`src/rtl/lif_neuron.sv`:
```
// rtl/lif_neuron.sv - leaky integrate-and-fire neuron with refractory period
// Leak stage is present only when LIF_LEAK_EN is defined; otherwise pure integrate-and-fire.
module lif_neuron #(
  parameter int                      VW         = 16,
  parameter int                      MW         = 24,
  parameter logic signed [MW-1:0]    THRESH     = 1000,
  parameter logic signed [MW-1:0]    V_RESET    = 0,
  parameter int                      LEAK_SHIFT = 4,
  parameter int                      REFRAC     = 2
) (
  input  logic                 clk,
  input  logic                 rst_n,
  input  logic                 in_valid,
  input  logic signed [VW-1:0] v_in,
  input  logic                 step,
  output logic                 spike_out,
  output logic signed [MW-1:0] membrane,
  output logic                 refrac_busy
);

  localparam logic [0:0] ST_INTEG   = 1'b0;
  localparam logic [0:0] ST_REFRACT = 1'b1;
  localparam int CW = (REFRAC < 2) ? 1 : $clog2(REFRAC + 1);
  localparam logic [CW-1:0] REFRAC_C = CW'(REFRAC);
  localparam logic [CW-1:0] CNT_ONE  = CW'(1);

  logic [0:0]           state_q, state_d;
  logic signed [MW-1:0] mem_q, mem_d;
  logic [CW-1:0]        cnt_q, cnt_d;
  logic                 spike_q, spike_d;

  logic signed [MW:0]   vin_ext;
  logic signed [MW:0]   mem_ext;
  logic signed [MW:0]   sum_ext;
  logic signed [MW-1:0] sum_sat;
  logic signed [MW-1:0] leaked;
  logic                 fire;

  // One guard bit: overflow shows as disagreement between the top two bits.
  function automatic logic signed [MW-1:0] sat(input logic signed [MW:0] x);
    if (x[MW] != x[MW-1])
      return x[MW] ? $signed({1'b1, {(MW-1){1'b0}}}) : $signed({1'b0, {(MW-1){1'b1}}});
    else
      return x[MW-1:0];
  endfunction

  assign vin_ext = $signed({{(MW+1-VW){v_in[VW-1]}}, v_in});
  assign mem_ext = $signed({mem_q[MW-1], mem_q});
  assign sum_ext = mem_ext + (in_valid ? vin_ext : '0);
  assign sum_sat = sat(sum_ext);

`ifdef LIF_LEAK_EN
  logic signed [MW:0] sum_w;
  assign sum_w  = $signed({sum_sat[MW-1], sum_sat});
  assign leaked = sat(sum_w - (sum_w >>> LEAK_SHIFT));
`else
  logic unused_leak_shift;
  assign unused_leak_shift = ^LEAK_SHIFT;
  assign leaked = sum_sat;
`endif

  // A fire is held off while the previous spike is still on the output,
  // so back-to-back steps with REFRAC=0 never produce a two-cycle pulse.
  assign fire = (leaked >= THRESH) && !spike_q;

  always_comb begin
    state_d = state_q;
    mem_d   = mem_q;
    cnt_d   = cnt_q;
    spike_d = 1'b0;
    case (state_q)
      ST_INTEG: begin
        if (step) begin
          if (fire) begin
            mem_d   = V_RESET;
            spike_d = 1'b1;
            cnt_d   = REFRAC_C;
            if (REFRAC > 0) state_d = ST_REFRACT;
          end else begin
            mem_d = leaked;
          end
        end else if (in_valid) begin
          mem_d = sum_sat;
        end
      end
      default: begin
        if (step) begin
          cnt_d = cnt_q - CNT_ONE;
          if (cnt_q == CNT_ONE) state_d = ST_INTEG;
        end
      end
    endcase
  end

  always_ff @(posedge clk) begin
    if (!rst_n) begin
      state_q <= ST_INTEG;
      mem_q   <= '0;
      cnt_q   <= '0;
      spike_q <= 1'b0;
    end else begin
      state_q <= state_d;
      mem_q   <= mem_d;
      cnt_q   <= cnt_d;
      spike_q <= spike_d;
    end
  end

  assign spike_out   = spike_q;
  assign membrane    = mem_q;
  assign refrac_busy = (state_q == ST_REFRACT);

endmodule

```
`config.mk`:
```
export PLATFORM = asap7
export DESIGN_NAME = lif_neuron
export DESIGN_NICKNAME = d
export VERILOG_FILES = /design/src/rtl/lif_neuron.sv
export SDC_FILE = /design/constraint.sdc
export NUM_CORES = 1
export LEC_CHECK = 0
export BUFFER_PORTS_ARGS = -buffer_cell BUFx2_ASAP7_75t_R
export CORE_MARGIN = 2
export CORE_UTILIZATION = 30
export CORNER = TC
export CTS_BUF_LIST = BUFx8_ASAP7_75t_R
export CTS_CLUSTER_DIAMETER = 8
export DETAILED_ROUTE_END_ITERATION = 8
export GPL_TIMING_DRIVEN = 0
export PLACE_DENSITY = 0.5
export SYNTH_ARGS = -nofsm -noshare
export SYNTH_HDL_FRONTEND = slang
export SYNTH_SLANG_ARGS = --single-unit
```
`constraint.sdc`:
```
# times in ps, capacitances in fF
create_clock -name clk -period 830 [get_ports clk]
set_input_delay 83 -clock clk [delete_from_list [all_inputs] [get_ports clk]]
set_output_delay 83 -clock clk [all_outputs]
set_load 5 [all_outputs]
```
# Yosys cells after proc, flatten, opt, wreduce, memory -nomap -nowiden
# Index checks and enable logic that the tools add are counted.
# W data, S select, Z words.
# word_totals
regBits	28
out_inout_bits	26
# classes
n_addsub	2
magnitude_cmp	1
n_eq_ne	2
muxes	15
bitwise_logic	2
n_reduce_logical	7
# op_table
operator	n
$mux W24	5
$add A25 B25 Y25	1
$mux W25	1
$ge A24 B11 Y1 const B	1
$mux W2	4
$mux W1	5
$reduce_and A2 Y1	2
$reduce_bool A2 Y1	2
$eq A2 B1 Y1 const B	1
$not A1 Y1	2
$reduce_or A2 Y1	1
$sub A2 B1 Y2 const B	1
$logic_and A1 B1 Y1	1
$logic_not A1 Y1	1
$ne A1 B1 Y1	1

# Depth between registers and ports, before layout
# Gate-level depths: netlist (run 1).
# logic_depth
depth_word	9
mapped_depth	20
ltp_nobuf	18

# Worst setup path before layout (run 1)
# Ideal clock, no wire load.
# synth_timing
kind	input to register
startpoint	input port v_in[10]
endpoint	register mem_q[12], in the netlist membrane[12]
setup_time_ps	20.7
arrival_ps	757.3
slack_ps	51.9
path_stages	20
n_path_buf	3
path_cell_list	BUFx2 -> XNOR2x2 -> AO22x1 -> AO32x1 -> AND3x1 -> OA21x2 -> OA21x2 -> OR5x1 -> AO32x1 -> FAx1 -> BUFx2 -> XNOR2x2 -> INVx1 -> NAND2x1 -> OA222x2 -> AND3x1 -> AND3x1 -> AO31x2 -> BUFx6f -> AO32x1
# synth_between
elab_chain_cells	8
elab_cells_between_ends	10
# synth_rtl
element	line_no	rtl
start: declaration	14	input logic signed [VW-1:0] v_in,
$mux W25 (*)	49	assign sum_ext = mem_ext + (in_valid ? vin_ext : '0);
$add A25 B25 Y25 (*)	49	
$mux W24 or $ne A1 B1 Y1 (tied branches)	42, 41	
$mux W24 (*)	41	if (x[MW] != x[MW-1])
$ge A24 B11 Y1	64	assign fire = (leaked >= THRESH) && !spike_q;
$logic_and A1 B1 Y1	64	
$mux W24	74	if (fire) begin
$mux W24 (*)	73	if (step) begin
end signal: assignment	103	mem_q <= mem_d;
end: declaration	28	logic signed [MW-1:0] mem_q, mem_d;
# Mark *: on every way between the ends. The rest lies on a longest branch, timed or not. The select of a mux whose other input is x is not followed.
# A chain may end at the register's enable or synchronous reset.

# Final worst setup path (run 1)
# layout_timing
startpoint	input port in_valid
endpoint	register mem_q[15], in the netlist membrane[15]
# layout_between
elab_chain_cells	8
elab_cells_between_ends	12
# layout_rtl
element	line_no	rtl
start: declaration	13	input logic in_valid,
$mux W25	49	
$add A25 B25 Y25	49	
$mux W24 or $ne A1 B1 Y1 (tied branches)	42, 41	
$mux W24	41	
$ge A24 B11 Y1	64	
$logic_and A1 B1 Y1	64	
$mux W24	74	
$mux W24	73	
# Several ways; a longest one is shown, not always the timed one. The select of a mux whose other input is x is not followed.

==> results of run 1 <==
==> timing repair <==
action	4_1_cts	5_1_grt
endpoints found under the setup margin	0	20
endpoints found under the hold margin	0	0
setup buffers	0	6
==> worst max-delay path by stage <==
stage                         to      from  cells after the start  slack, ps
CTS                 membrane[18]  in_valid                     21         16
detailed placement  membrane[15]  in_valid                     21        -39
global placement    membrane[16]  in_valid                     21        -33
finish              membrane[15]  in_valid                     21         21
floorplan           membrane[12]  v_in[10]                     20         52
global route        membrane[16]  in_valid                     21         -1
==> worst max-delay path: stages <==
cell,delay [ps]
BUFx2,23
BUFx2,42
BUFx3,39
OAI21x1,14
AO32x1,40
AO21x1,26
OA21x2,20
OA21x2,31
OR5x1,47
AO32x1,38
FAx1,95
BUFx2,59
XNOR2x2,48
INVx1,23
NAND2x1,17
OA222x2,34
AND3x1,34
AND3x1,31
AO31x2,34
BUFx6f,28
AO32x1,28
==> synth_stat cells, types with 2 or more instances <==
cell type | instances | share of area, %
OA31x2 | 3 | 1.2
OA211x2 | 26 | 5.4
FAx1 | 2 | 0.73
OAI22x1 | 3 | 0.78
MAJx2 | 7 | 1.6
XNOR2x2 | 38 | 11
BUFx3 | 3 | 0.47
XNOR2x1 | 4 | 1.2
OAI21x1 | 24 | 5.0
AO31x2 | 3 | 1.2
OA21x2 | 26 | 4.7
AO221x1 | 2 | 0.52
OR4x1 | 5 | 0.91
BUFx6f | 3 | 0.78
AOI21x1 | 4 | 0.83
DFFHQNx1 | 28 | 15
INVx2 | 6 | 0.62
AND2x2 | 48 | 7.5
INVx1 | 45 | 3.5
OA221x2 | 2 | 0.83
AND4x1 | 8 | 1.5
OR2x2 | 15 | 2.3
BUFx2 | 26 | 3.4
AO22x1 | 10 | 2.3
AO21x1 | 22 | 3.4
OR3x1 | 13 | 2.0
NAND2x1 | 17 | 2.7
AND5x1 | 4 | 0.83
NOR2x1 | 24 | 3.7
AOI211x1 | 2 | 0.62
AO32x1 | 31 | 6.5
OR5x1 | 3 | 0.62
AND3x1 | 22 | 3.4
==> layout make-up <==
cell class              count  area, um2  area share (%)
plain buffers              33       2.71            4.32
clock buffers               3      0.525           0.836
clock inverters             1     0.0729           0.116
inverters                  51       2.32            3.69
multi-input cells         378       42.8            68.2
flip-flops and latches     28       8.16            13.0
well taps                 100       2.92            4.65
repair buffers             43       3.22            5.13
==> routing by layer <==
metal	up-vias	track usage, %	share of wire [%]
M1	1859	-	-
M2	2787	14.2	43
M3	224	12.1	49
M4	23	1.59	7.1
M5	0	0.616	1.6
M6	0	0	0
M7	-	0	0
==> report_power, final <==
part           leakage (nW)  total [mW]  internal, mW  switching [mW]
Sequential             6.27      0.0636        0.0548         0.00878
Combinational          48.1       0.221         0.103           0.118
Clock                 0.793      0.0283        0.0130          0.0154
==> flip-flops by register name, summed over array words and instances (netlist names) <==
| register | flops |
|---|---|
| membrane | 24 |
| cnt_q | 2 |
| refrac_busy | 1 |
| spike_out | 1 |
==> kinds of logic (layout without fill, tap and decap cells) <==
logic type / count (synthesis) / after routing / share of synthesized area (%)
xor+xnor: 42 / 42 / 12.1
fa+ha+maj: 9 / 9 / 2.37
buf+inv: 84 / 131 / 8.98
flops: 28 / 28 / 14.6
simple gates: 161 / 161 / 26.1
compound gates: 166 / 166 / 35.8
==> metrics by stage <==
step                      utilization, %  power, mW
after floorplan                        -      0.248
after global placement              33.5      0.281
after detailed placement            33.5      0.281
after CTS                           33.9      0.309
after global routing                34.2      0.324
final                               34.2      0.313
==> flow_metrics.env, run 1 <==
export IMPL_synthCells=490
export IMPL_synth_ff_latch_count=28
export IMPL_wire_per_inst_um=2.47
export IMPL_chipHeight_um=17.7
export IMPL_finalHoldViolCount=0
export IMPL_yosys_cell_types_count=44
export IMPL_ys_seq_area_share_pct=14.6
export IMPL_grt_pass1_vias=4313
export IMPL_instances_no_fill=637
export IMPL_required_ps=868
export IMPL_wl_m3_um=763
export IMPL_nets=560
export IMPL_finClkSkew_ps=3.93
export IMPL_io_buffers=37
export IMPL_cts_buffers=3
export IMPL_cts_tree="done"
export IMPL_synthToLayoutAreaGrowth_pct=12.0
export IMPL_cp_max_fo=10
export IMPL_synth_area_um2=56.0
export IMPL_synth_area_per_cell_um2=0.114
export IMPL_max_slew_margin_rel_pct=66.6
export IMPL_antenna_cells=0
export IMPL_grt_max_degree=17
export IMPL_min_from="refrac_busy"
export IMPL_drt_wl_total_mm=1.57
export IMPL_h_tree_depth=1
export IMPL_die_x_um=17.7
export IMPL_final_common_cell="BUFx2"
export IMPL_max_cap_viol_count=0
export IMPL_min_path_cells=2
export IMPL_timing_hold_ws_ps=72.5
export IMPL_initial_core_util_pct=30.5
export IMPL_slew_violations=0
export IMPL_fp_dieArea_um2=312
export IMPL_powerDensity_nw_per_um2=4980
export IMPL_mostFrequentLayoutCells="BUFx2 (63), AND2x2 (48), INVx1 (45)"
export IMPL_first_pass_iters=4
export IMPL_drt_m2_wl_um=670
export IMPL_worst_pin_slew_ps=107
export IMPL_num_vias=4893
export IMPL_r2r_cells=19
export IMPL_io_pins=46
export IMPL_fillers=951
export IMPL_tns_ps=0
export IMPL_fin_crit_sh_pct=97.4
export IMPL_reg2reg_to="membrane[15]"
export IMPL_grt_pass1_wl_mm=2.34
export IMPL_clk_pin_slew_ps=21
export IMPL_grt_remaining_overflow=0
export IMPL_setup_ws_ps=21.2
export IMPL_ctsRootBufferMaster="BUFx8"
export IMPL_status="completed"
export IMPL_rows=50
export IMPL_worstPathArrival_ps=847
export IMPL_period_needed_ps=809
export IMPL_gp_congestion=0.552
export IMPL_min_to="refrac_busy"
export IMPL_synth_flop_cell="DFFHQNx1"
export IMPL_hold_buffers=0
export IMPL_p_leak_nw=55.1
export IMPL_fmax_ghz=1.24
export IMPL_cts_max_path_buffers=2
export IMPL_cts_resized_gates=0
export IMPL_setup_viol=0
export IMPL_hold_path_class="flop to flop"
export IMPL_cp_start_kind="primary input"
export IMPL_synthArstFlopShare_pct=0
export IMPL_ys_warn_count=1
export IMPL_insertion_delay_ps=51
export IMPL_drive_gt1_share_pct=48.4
export IMPL_vias_per_cell=7.68
export IMPL_r2r_start="membrane[2]"
export IMPL_dp_hpwl_mm=1.23
export IMPL_route_detailed_drc=0
export IMPL_r2r_slack_ps=30
export IMPL_ir_drop_mv=1.21
export IMPL_dp_cells=627
export IMPL_synth_nets=512
export IMPL_endpoint_kind="flop"
export IMPL_drt_initial_drc_count=106
export IMPL_ant_nets=0
export IMPL_place_area_um2=61.6
export IMPL_track_usage_pct=5.92
export IMPL_final_cell_area_um2=62.8
export IMPL_wl_m4_um=111
export IMPL_pre_cts_slack_ps=-38.9
export IMPL_cts_sinks=28
export IMPL_path_class="primary input to flop"
export IMPL_core_um2=184
No activity file was read; power rests on OpenSTA's default activity.
==> run 2: changes to the inputs <==
--- a/config.mk
+++ b/config.mk
@@ -13,7 +13,7 @@
 export CTS_CLUSTER_DIAMETER = 8
 export DETAILED_ROUTE_END_ITERATION = 8
 export GPL_TIMING_DRIVEN = 0
-export PLACE_DENSITY = 0.5
+export PLACE_DENSITY_LB_ADDON = 0.1
 export SYNTH_ARGS = -nofsm -noshare
 export SYNTH_HDL_FRONTEND = slang
 export SYNTH_SLANG_ARGS = --single-unit
==> flow_metrics.env, run 2 (synthesis results as in run 1) <==
export IMPL_final_cell_area_um2=62.5
export IMPL_setup_viol=0
export IMPL_pre_cts_slack_ps=-47.3
export IMPL_r2r_slack_ps=43
export IMPL_worstPathArrival_ps=834
export IMPL_vias_per_cell=7.60
export IMPL_cts_buffers=3
export IMPL_rsz0062_at_grt="false"
export IMPL_cts_sinks=28
export IMPL_grt_pass1_vias=4406
export IMPL_worst_pin_slew_ps=94.3
export IMPL_ir_drop_mv=1.13
export IMPL_period_needed_ps=796
export IMPL_multi_input_area_um2=42.8
export IMPL_synthToLayoutAreaGrowth_pct=11.6
export IMPL_wl_m4_um=114
export IMPL_io_pins=46
export IMPL_clk_pin_slew_ps=23
export IMPL_path_class="primary input to flop"
export IMPL_antenna_cells=0
export IMPL_postCtsSetupRepairBufs=0
export IMPL_reg2reg_to="membrane[3]"
export IMPL_setup_ws_ps=34.1
export IMPL_r2r_start="membrane[2]"
export IMPL_max_cap_viol_count=0
export IMPL_grt_remaining_overflow=0
export IMPL_track_usage_pct=6.25
export IMPL_drt_wl_total_mm=1.64
export IMPL_powerDensity_nw_per_um2=4980
export IMPL_initial_core_util_pct=30.5
export IMPL_h_tree_depth=1
export IMPL_finClkSkew_ps=2.52
export IMPL_rows=50
export IMPL_cp_max_fo=10
export IMPL_hold_buffers=0
export IMPL_regArea_um2=8.16
export IMPL_p_leak_nw=54.7
export IMPL_ant_nets=0
export IMPL_slew_violations=0
export IMPL_chipHeight_um=17.7
export IMPL_cts_resized_gates=0
export IMPL_min_from="cnt_q[1]"
export IMPL_cp_start_kind="primary input"
export IMPL_gp_congestion=0.568
export IMPL_drt_m2_wl_um=688
export IMPL_finalHoldViolCount=0
export IMPL_mostFrequentLayoutCells="BUFx2 (63), AND2x2 (48), INVx1 (45)"
export IMPL_fin_crit_sh_pct=95.9
export IMPL_timing_hold_ws_ps=72.9
export IMPL_utilization_pct=34.0
export IMPL_status="completed"
export IMPL_grt_pass1_wl_mm=2.45
export IMPL_io_buffers=37
export IMPL_drive_gt1_share_pct=48.1
export IMPL_route_detailed_drc=0
export IMPL_min_path_cells=2
export IMPL_required_ps=868
export IMPL_cts_tree="done"
export IMPL_grt_max_degree=17
export IMPL_final_common_cell="BUFx2"
export IMPL_fillers=981
export IMPL_drt_initial_drc_count=135
export IMPL_endpoint_kind="flop"
export IMPL_nets=557
export IMPL_wl_m3_um=786
export IMPL_num_vias=4816
export IMPL_ctsRootBufferMaster="BUFx8"
export IMPL_hold_path_class="flop to flop"
export IMPL_min_to="cnt_q[1]"
export IMPL_insertion_delay_ps=50
export IMPL_dp_hpwl_mm=1.28
export IMPL_fmax_ghz=1.26
export IMPL_largest_reg_flops=24
export IMPL_max_slew_margin_rel_pct=70.5
export IMPL_die_x_um=17.7
export IMPL_core_um2=184
export IMPL_power_mw=0.311
export IMPL_first_pass_iters=4
export IMPL_r2r_cells=20
export IMPL_place_area_um2=61.6
export IMPL_cts_max_path_buffers=2
export IMPL_wire_per_inst_um=2.58
export IMPL_fp_dieArea_um2=312
[run 2: cell types whose count changed in the layout (fill, tap and decap cells not counted), sizes merged]
cell,delta
BUF,-3
[run 2: metrics by stage]
| stage | cells | TNS, ps |
|---|---|---|
| floorplan | 490 | 0 |
| CTS | 631 | 0 |
| finish | 634 | 0 |
| global route | 634 | 0 |
| detailed placement | 627 | -988 |
| global placement | 627 | -901 |
[run 2: how the worst max path moves through the flow]
stage,from,endpoint,slack (ps),depth (start not counted)
floorplan,v_in[10],membrane[12],52,20
global placement,in_valid,membrane[3],-44,21
detailed placement,in_valid,membrane[16],-47,21
CTS,in_valid,membrane[6],10,21
global route,in_valid,membrane[12],7,22
finish,in_valid,membrane[15],34,22
[run 2: cell type report]
type / count / share of cell area (%)
Sequential cell: 28 / 13.1
Tap cell: 100 / 4.67
Timing Repair Buffer: 40 / 4.74
Buffer: 33 / 4.34
Inverter: 51 / 3.71
Multi-Input combinational cell: 378 / 68.5
Clock inverter: 1 / 0.117
Clock buffer: 3 / 0.840
[run 2: report_power, final]
part / leakage [nW] / switching (mW) / total, mW / internal (mW)
Combinational: 47.6 / 0.117 / 0.219 / 0.102
Clock: 0.793 / 0.0156 / 0.0286 / 0.0130
Sequential: 6.27 / 0.00869 / 0.0634 / 0.0547
Total: 54.7 / 0.142 / 0.311 / 0.170
[run 2: per-layer routing]
layer  share of wire [%]  GRT usage, %
M7                     0             0
M6                     0             0
M4                   7.0          1.55
M2                    42          14.4
M3                    48          13.0
M5                   2.8          1.07
[run 2: critical path: stages]
cell and delay [ps]:
BUFx2 22, BUFx2 42, BUFx3 39, OAI21x1 14
AO32x1 42, AO21x1 27, OA21x2 21, OA21x2 31
OR5x1 48, AO32x1 39, FAx1 73, BUFx3 28
BUFx2 36, XNOR2x2 47, INVx1 22, NAND2x1 17
OA222x2 34, AND3x1 35, AND3x1 32, AO31x2 35
BUFx6f 29, AO32x1 27
==> run 3: changes to the inputs <==
--- a/config.mk
+++ b/config.mk
@@ -5,6 +5,7 @@
 export SDC_FILE = /design/constraint.sdc
 export NUM_CORES = 1
 export LEC_CHECK = 0
+export ABC_AREA = 1
 export BUFFER_PORTS_ARGS = -buffer_cell BUFx2_ASAP7_75t_R
 export CORE_MARGIN = 2
 export CORE_UTILIZATION = 30
==> flow_metrics.env, run 3 <==
export IMPL_synth_most_common_cell="INVx1"
export IMPL_cp_max_fo=10
export IMPL_insertion_delay_ps=51
export IMPL_finClkSkew_ps=3.23
export IMPL_synth_area_per_cell_um2=0.110
export IMPL_nets=643
export IMPL_p_leak_nw=57.1
export IMPL_vias_per_cell=6.27
export IMPL_cts_tree="done"
export IMPL_switching_share_pct=51.7
export IMPL_cts_sinks=28
export IMPL_ir_drop_mv=1.04
export IMPL_required_ps=876
export IMPL_dp_hpwl_mm=1.28
export IMPL_cp_start_kind="flop"
export IMPL_largest_reg_flops=24
export IMPL_slew_violations=0
export IMPL_initial_core_util_pct=30.6
export IMPL_wire_per_inst_um=2.09
export IMPL_max_slew_margin_rel_pct=75.0
export IMPL_p_sw_mw=0.140
export IMPL_final_cell_area_um2=70.0
export IMPL_synth_nets=594
export IMPL_multi_input_area_um2=48.3
export IMPL_period_needed_ps=766
export IMPL_timing_hold_ws_ps=55.7
export IMPL_yosys_cell_types_count=32
export IMPL_final_common_cell="INVx1"
export IMPL_fp_dieArea_um2=342
export IMPL_yosysTopAreaCell="AOI21x1"
export IMPL_io_pins=46
export IMPL_synth_top_cell_area_share_pct=13.5
export IMPL_synthTopCellsByArea="AOI21x1 (13%), DFFHQNx1 (13%), NAND2x1 (11%)"
export IMPL_status="completed"
export IMPL_cts_resized_gates=0
export IMPL_track_usage_pct=5.45
export IMPL_clkPwrFrac_pct=10.9
export IMPL_antenna_cells=0
export IMPL_drive_gt1_share_pct=25.0
export IMPL_chipHeight_um=18.5
export IMPL_cts_max_path_buffers=2
export IMPL_gp_congestion=0.568
export IMPL_die_x_um=18.5
export IMPL_grt_remaining_overflow=0
export IMPL_place_area_um2=69.4
export IMPL_fmax_ghz=1.31
export IMPL_synthTopCellsByCount="INVx1 (97), NAND2x1 (77), AOI21x1 (73), NOR2x1 (61), OAI21x1 (56)"
export IMPL_synth_area_um2=63.1
export IMPL_pwr_share_comb_pct=68.0
export IMPL_ant_nets=0
export IMPL_mostFrequentLayoutCells="INVx1 (97), NAND2x1 (77), AOI21x1 (73)"
export IMPL_grt_max_degree=17
export IMPL_max_cap_viol_count=0
export IMPL_postCtsSetupRepairBufs=0
export IMPL_synth_flop_cell="DFFHQNx1"
export IMPL_ys_seq_area_share_pct=12.9
export IMPL_regArea_um2=8.16
export IMPL_hold_path_class="primary input to flop"
export IMPL_cts_buffers=3
export IMPL_route_detailed_drc=0
export IMPL_worst_pin_slew_ps=80.1
export IMPL_fillers=1043
export IMPL_synthArstFlopShare_pct=0
export IMPL_synth_ff_latch_count=28
export IMPL_rsz0062_at_grt="false"
export IMPL_clk_pin_slew_ps=23
export IMPL_grt_pass1_wl_mm=2.38
export IMPL_drt_wl_total_mm=1.52
export IMPL_first_pass_iters=3
export IMPL_endpoint_kind="flop"
export IMPL_finalHoldViolCount=0
export IMPL_synthToLayoutAreaGrowth_pct=10.9
export IMPL_powerDensity_nw_per_um2=3850
export IMPL_p_seq_share_pct=21.1
export IMPL_pre_cts_slack_ps=20.3
export IMPL_rows=53
export IMPL_h_tree_depth=1
export IMPL_setup_viol=0
export IMPL_tns_ps=0
export IMPL_synthCells=572
export IMPL_hold_buffers=0
export IMPL_io_buffers=44
export IMPL_p_int_mw=0.130
export IMPL_grt_pass1_vias=4484
export IMPL_ctsRootBufferMaster="BUFx8"
export IMPL_core_um2=206
export IMPL_num_vias=4552
export IMPL_worstPathArrival_ps=811
export IMPL_ys_warn_count=1
export IMPL_setup_ws_ps=64.5
export IMPL_fin_crit_sh_pct=92.2
export IMPL_drt_initial_drc_count=55
export IMPL_path_class="flop to flop"
run 3: worst max-delay path: stages, from the launching register on:
cell and delay, ps:
DFFHQNx1 62, INVx1 26, XOR2x2 52, NOR2x1 25, NAND2x1 20, INVx1 16, AND2x2 25, NAND2x2 15
NAND2x2 13, NAND2x1 15, AND2x2 26, NOR2x1 10, AO21x1 26, FAx1 79, AND2x2 48, INVx1 22
BUFx2 52, OAI21x1 28, NOR2x1 17, NOR2x1 19, NAND2x1 18, NOR2x1 17, NAND3x1 18, OAI21x1 13
BUFx6f 26, BUFx12f 23, NAND3x1 19, AOI21x1 12
run 3: final cells by class:
class	instances	share of cell area [%]
Tap cell	106	4.41
Clock buffer	3	0.750
Buffer	20	3.37
Timing Repair Buffer	44	4.58
Inverter	98	6.14
Sequential cell	28	11.7
Clock inverter	1	0.104
Multi-Input combinational cell	426	69.0
run 3: worst paths after layout:
path / startpoint / end / slack (ps) / cells past startpoint
setup reg to reg: membrane[7] / membrane[13] / 64 / 27
hold / removal: rst_n / spike_out / 56 / 2
setup / recovery: membrane[7] / membrane[13] / 64 / 27
hold reg to reg: refrac_busy / spike_out / 76 / 1
run 3: layer usage:
metal	GRT usage (%)	routed length (um)	vias to the layer above	share of wire [%]
M7	0	0	-	0
M5	0.945	33	0	2.2
M2	12.7	681	2509	45
M3	11.4	746	117	49
M6	0	0	0	0
M4	1.13	56	27	3.7
M1	-	-	1899	-
run 3: logic make-up (layout without fill, tap and decap cells):
group | Yosys count | after routing | share of synthesized area (%)
compound gates | 161 | 161 | 28.9
xor+xnor | 37 | 37 | 9.45
fa+ha+maj | 2 | 2 | 0.647
buf+inv | 118 | 166 | 10.6
flops | 28 | 28 | 12.9
simple gates | 226 | 226 | 37.5
run 3: through the flow:
stage	power, mW	util, %	std cells
after floorplan	0.217	-	572
after detailed placement	0.244	33.6	722
final	0.270	33.9	726
after global placement	0.244	33.6	722
after CTS	0.273	33.9	726
after global routing	0.283	33.9	726
run 3: power groups by stage:
stage | registers, mW | clock network, mW | logic, mW
after floorplan | 0.0580 | 0 | 0.159
after global placement | 0.0587 | 0 | 0.185
after detailed placement | 0.0587 | 0 | 0.185
after CTS | 0.0570 | 0.0305 | 0.185
after global routing | 0.0574 | 0.0317 | 0.194
final | 0.0569 | 0.0294 | 0.183
